<file path="config.mk">
export PLATFORM = asap7
export DESIGN_NAME = register_file_mp
export DESIGN_NICKNAME = d
export VERILOG_FILES = /design/src/rtl/rf_pkg.sv /design/src/rtl/rf_read_port.sv /design/src/rtl/register_file_mp.sv
export SDC_FILE = /design/constraint.sdc
export NUM_CORES = 2
export LEC_CHECK = 0
export BUFFER_PORTS_ARGS = -buffer_cell BUFx2_ASAP7_75t_R
export CORE_MARGIN = 1
export CORE_UTILIZATION = 40
export CORNER = TC
export CTS_BUF_LIST = BUFx4_ASAP7_75t_R BUFx8_ASAP7_75t_R
export CTS_CLUSTER_SIZE = 8
export DETAILED_ROUTE_END_ITERATION = 12
export HOLD_SLACK_MARGIN = 8.0
export PLACE_DENSITY = 0.64
export SLEW_MARGIN = 20
export SYNTH_ARGS = -nofsm -noshare
export SYNTH_HDL_FRONTEND = slang
export SYNTH_SLANG_ARGS = --single-unit
</file>
<file path="constraint.sdc">
# times in ps, capacitances in fF
create_clock -name clk -period 782 [get_ports clk]
set_clock_uncertainty 20 [all_clocks]
set_input_delay 78.2 -clock clk [delete_from_list [all_inputs] [get_ports clk]]
set_output_delay 78.2 -clock clk [all_outputs]
set_load 2 [all_outputs]
</file>
<file path="src/rtl/rf_pkg.sv">
// Shared defaults, types and helpers for the multi-ported register file.
package rf_pkg;

  localparam int RF_ADDR  = 5;
  localparam int RF_BUS_W = 32;

  // Widest busy vector popcount accepts (ADDR up to 10).
  localparam int POP_MAX = 1024;

  typedef logic [RF_ADDR-1:0]  reg_addr_t;
  typedef logic [RF_BUS_W-1:0] reg_data_t;
  typedef logic [POP_MAX-1:0]  pop_vec_t;

  function automatic int unsigned popcount(input pop_vec_t v);
    int unsigned n;
    n = 0;
    for (int i = 0; i < POP_MAX; i++) n += {31'd0, v[i]};
    return n;
  endfunction

endpackage

</file>
<file path="src/rtl/rf_read_port.sv">
// One combinational read port: zero-register check, write bypass priority mux, busy select.
module rf_read_port #(
  parameter int ADDR   = 5,
  parameter int BUS_W  = 32,
  parameter int NW     = 1,
  parameter int BYPASS = 1
) (
  input  logic [ADDR-1:0]     addr,
  input  logic [BUS_W-1:0]    stored_data,
  input  logic                stored_busy,
  input  logic [NW-1:0]       w_en,
  input  logic [NW*ADDR-1:0]  w_addr,
  input  logic [NW*BUS_W-1:0] w_data,
  input  logic                bypass_en,
  output logic [BUS_W-1:0]    data,
  output logic                busy
);

  // NOTE: every output gets a default before any conditional assignment, so no latch is inferred.
  always_comb begin
    data = stored_data;
    busy = stored_busy;
    if (BYPASS != 0 && bypass_en) begin
      // Ascending scan: the highest matching write port is the last to assign.
      for (int k = 0; k < NW; k++) begin
        if (w_en[k] && w_addr[k*ADDR +: ADDR] == addr) begin
          data = w_data[k*BUS_W +: BUS_W];
          busy = 1'b0;
        end
      end
    end
    if (addr == '0) begin
      data = '0;
      busy = 1'b0;
    end
  end

endmodule

</file>
<file path="src/rtl/register_file_mp.sv">
// Multi-ported register file with hardwired zero register, per-register busy scoreboard
// and optional same-cycle write-to-read bypass.
module register_file_mp
  import rf_pkg::*;
#(
  parameter int ADDR   = RF_ADDR,
  parameter int BUS_W  = RF_BUS_W,
  parameter int NR     = 2,
  parameter int NW     = 1,
  parameter int BYPASS = 1
) (
  input  logic                clk,
  input  logic                rst,
  input  logic [NW-1:0]       w_en,
  input  logic [NW*ADDR-1:0]  w_addr,
  input  logic [NW*BUS_W-1:0] w_data,
  input  logic [NR*ADDR-1:0]  r_addr,
  output logic [NR*BUS_W-1:0] r_data,
  output logic [NR-1:0]       r_busy,
  input  logic                iss_valid,
  input  logic [ADDR-1:0]     iss_addr,
  output logic [ADDR:0]       busy_cnt
);

  localparam int DEPTH = 2**ADDR;

  typedef logic [ADDR:0] cnt_t;

  logic [BUS_W-1:0] mem [DEPTH];
  logic [DEPTH-1:0] busy;
  logic [DEPTH-1:0] busy_next;

  // Writes clear, then an issue sets, so a same-cycle issue to the written register keeps it busy.
  always_comb begin
    busy_next = busy;
    for (int k = 0; k < NW; k++) begin
      if (w_en[k]) busy_next[w_addr[k*ADDR +: ADDR]] = 1'b0;
    end
    if (iss_valid) busy_next[iss_addr] = 1'b1;
    busy_next[0] = 1'b0;
  end

  // NOTE: storage is a flop array rather than an SRAM macro, so clearing it on reset is legal.
  always_ff @(posedge clk) begin
    if (rst) begin
      for (int a = 0; a < DEPTH; a++) mem[a] <= '0;
      busy     <= '0;
      busy_cnt <= '0;
    end else begin
      // NOTE: non-blocking writes in an ascending loop let the highest enabled port win a collision.
      for (int k = 0; k < NW; k++) begin
        if (w_en[k] && w_addr[k*ADDR +: ADDR] != '0)
          mem[w_addr[k*ADDR +: ADDR]] <= w_data[k*BUS_W +: BUS_W];
      end
      busy     <= busy_next;
      busy_cnt <= cnt_t'(popcount(pop_vec_t'(busy_next)));
    end
  end

  for (genvar j = 0; j < NR; j++) begin : g_read
    rf_read_port #(
      .ADDR   (ADDR),
      .BUS_W  (BUS_W),
      .NW     (NW),
      .BYPASS (BYPASS)
    ) u_read_port (
      .addr        (r_addr[j*ADDR +: ADDR]),
      .stored_data (mem[r_addr[j*ADDR +: ADDR]]),
      .stored_busy (busy[r_addr[j*ADDR +: ADDR]]),
      .w_en        (w_en),
      .w_addr      (w_addr),
      .w_data      (w_data),
      .bypass_en   (~rst),
      .data        (r_data[j*BUS_W +: BUS_W]),
      .busy        (r_busy[j])
    );
  end

endmodule
</file>
==> flow_summary.json <==
{
  "outcome": "completed",
  "synth_top_area_share_pct": 32.5,
  "insertion_delay_ps": 110,
  "critical-path-top-delay-family": "adder cells",
  "totalWireLength_mm": 28.4,
  "r2r_slack_ps": 45,
  "htree_levels": 4,
  "rr_endpoint": "busy_cnt[3]",
  "crit_path_frequent_cell": "FAx1",
  "setup_violations": 0,
  "finalCriticalPeriod_ps": 759,
  "cpPeakStageDelay_ps": 67,
  "synthTopCellsByArea": "DFFHQNx1, OAI21x1, OA21x2",
  "ys_seq_area_share_pct": 32.5,
  "ys_ff_latch": 1028,
  "synth_comb_area_leader": "compound AO/OA/AOI/OAI gates",
  "crit_chain": "BUFx2 > OR3x1 > OR4x1 > INVx2 > OAI22x1 > FAx1 > INVx1 > FAx1 > INVx1 > FAx1 > INVx1 > FAx1 > INVx1 > FAx1 > INVx1 > FAx1 > INVx1 > FAx1 > INVx1 > FAx1 > FAx1 > XNOR2x2 > XNOR2x2 > AND2x2",
  "dpl_cell_area_um2": 902,
  "peakVddDrop_mv": 1.61,
  "crit_fanout": 5,
  "syn_nets": 7643,
  "cts_buffer_depth": 3,
  "routedWlPerCell_um": 3.70,
  "mostFrequentLayoutCells": "DFFHQNx1, OA21x2, OAI21x1",
  "final_cells": 7682,
  "cp_slowest_cell": "FAx1",
  "cp-startpoint": "w_addr[2]",
  "r2r_cells": 20,
  "ctsResizeCount": 0,
  "ctsHoldBuffers": 25,
  "hp-class": "input port to register",
  "synth_xor_area_share_pct": 0.209,
  "drive_above_1_share_pct": 38.3,
  "root_buffer": "BUFx8",
  "die_h_um": 50.0,
  "worst_pin_slew_ps": 277,
  "slew_headroom_pct": 13.3,
  "grt_pass1_wl_mm": 39.7,
  "path_depth": 24,
  "endpoint_kind": "register",
  "fmax_mhz": 1320,
  "nNetsFinal": 7304,
  "path_buf_inv": 9,
  "synth.avg_cell_area_um2": 0.122,
  "grt_max_degree": 133,
  "crit_end": "busy_cnt[3]",
  "r2r_start": "busy[14]",
  "placementRows": 177,
  "ios": 128,
  "critPathArrivalTime_ps": 833,
  "dp.final_hpwl_mm": 17.0,
  "drtPass1Iterations": 6,
  "p_leak_nw": 927,
  "power_frac_seq_pct": 47.0,
  "rsz0062_at_grt": "no",
  "p_clk_share_pct": 36.0,
  "cts_tree": "built",
  "p_comb_share_pct": 17.0,
  "synthSimpleGateAreaFrac_pct": 15.8,
  "io_buffers": 126,
  "synth_area_um2": 923,
  "viasPerCell": 9.57,
  "synth_warnings": 1,
  "path_class": "input port to register",
  "overflow": 0,
  "syn_inst": 7563,
  "max-cap-violations": 0,
  "hold_violations": 0,
  "drc_errors": 0,
  "dr_total_vias": 73500,
  "die_x_um": 50.0,
  "nFillCells": 10900,
  "design_area_um2": 934,
  "post-cts-setup-buffers": 0,
  "synth_fa_ha_area_share_pct": 0.559,
  "initial_core_util_pct": 40.3,
  "routabilityCongestion": 0.592,
  "ys_async_sr_fraction_pct": 0,
  "drtAntennaViolNets": 0,
  "yosys.area.top_type": "DFFHQNx1",
  "slew_viol_final": 0,
  "p_sw_uw": 938,
  "p_total_mw": 3.45,
  "critPathRequiredTime_ps": 856,
  "synth-compound-area-share_pct": 41.0,
  "dieArea_um2": 2500,
  "synthFlopType": "DFFHQNx1",
  "area_growth_pct": 1.24,
  "fin_tns_setup_ps": 0,
  "dp_cells": 7488,
  "drtIter0Drc": 1806,
  "antenna_cells": 0,
  "grt_pass1_vias": 60800,
  "swShare_pct": 27.2,
  "cts_inserted_buffers": 146,
  "ys_types": 37,
  "cts.sinks": 1028,
  "post-route-period-util_pct": 97.1,
  "internal_power_mw": 2.51,
  "cts.clk_slew.worst_paths_ps": 13,
  "critPathLaunchType": "input port",
  "track_usage_pct": 13.1,
  "core_um2": 2290,
  "layout_commonest_cell": "DFFHQNx1",
  "power.density_nw_per_um2": 3690
}
[through the flow]
step	hold WS [ps]	utilization, %	setup WS, ps
after floorplan	45.9	-	-37.3
after global placement	46.8	39.4	-80.9
after detailed placement	47.0	39.4	-89.3
after CTS	8.34	40.7	36.8
after global routing	9.11	40.8	4.62
final	18.2	40.8	23.0
[cells in the mapped netlist, types with 3 or more instances]
cell type and count:
DFFHQNx1 1028, OA21x2 1027, OAI21x1 923, OA211x2 855
NAND2x1 780, BUFx2 678, INVx1 612, AO21x1 367
OR3x1 271, AND2x2 246, BUFx3 148, AND3x1 124
OR2x2 64, AO32x1 60, OR4x1 49, AO221x1 45
AO22x1 43, NOR2x1 43, AOI22x1 36, NAND2x2 29
AOI221x1 28, FAx1 24, OR5x1 20, AOI21x1 10
BUFx6f 9, AOI211x1 7, XOR2x2 7, AO222x2 6
BUFx4f 5, XNOR2x2 5, INVx2 4, OAI22x1 3
[worst min-delay path by stage]
stage | startpoint | endpoint | slack [ps] | cells past startpoint
after floorplan | mem[12][10] | mem[12][10] | 46 | 2
after global placement | mem[24][2] | mem[24][2] | 47 | 2
after detailed placement | mem[28][28] | mem[28][28] | 47 | 2
after CTS | w_data[14] | mem[19][14] | 8 | 2
after global routing | w_data[25] | mem[25][25] | 9 | 2
final | w_data[25] | mem[27][25] | 18 | 2
[routing by layer]
| layer | vias to the layer above | global-route usage [%] | routed length (µm) |
|---|---|---|---|
| M3 | 5818 | 26.6 | 13700 |
| M4 | 598 | 4.27 | 3830 |
| M5 | 6 | 2.58 | 802 |
| M6 | 2 | 0.0245 | 6 |
| M1 | 25700 | - | - |
| M7 | - | 0.0925 | 24 |
| M2 | 41400 | 30.2 | 10000 |
[state kept, by name, indices dropped and copies added (netlist names)]
register,flops
mem,992
busy,31
busy_cnt,5
[kinds of logic (layout without fill, tap and decap cells)]
family                     count (synthesis)  after routing
AOI/OAI and AO/OA                       3410           3410
and+or+nand+nor                         1628           1628
buffers and inverters                   1458           1134
DFF                                     1028           1028
adders and majority gates                 26             26
xor gates and xnor gates                  12             12
other                                      1              1
[power groups by stage]
stage | Clock, mW | Sequential (mW) | Combinational (mW)
2_1_floorplan | 0 | 1.66 | 0.468
3_3_place_gp | 0 | 1.67 | 0.570
3_5_place_dp | 0 | 1.67 | 0.572
4_1_cts | 1.24 | 1.62 | 0.576
5_1_grt | 1.29 | 1.62 | 0.604
6_report | 1.24 | 1.62 | 0.586
[worst register-to-register path, stage by stage (launching register included)]
cell and delay, ps:
DFFHQNx1 61, AO21x1 22, OA21x2 28, FAx1 66, FAx1 55, INVx1 22
FAx1 45, INVx1 20, FAx1 44, INVx1 19, FAx1 43, INVx1 20
FAx1 47, INVx1 21, FAx1 20, INVx1 19, FAx1 29, FAx1 33
XNOR2x2 43, XNOR2x2 29, AND2x2 19
[cell type report]
type,count,area (µm²),share of cell area [%]
Timing Repair Buffer,355,35.3,3.78
Tie cell,1,0.0437,0.00468
Clock buffer,154,26.8,2.87
Inverter,616,27.3,2.92
Tap cell,443,12.9,1.38
Clock inverter,9,0.802,0.0859
Multi-Input combinational cell,5076,531,56.9
Sequential cell,1028,300,32.1
No activity file was read; power rests on OpenSTA's default activity.
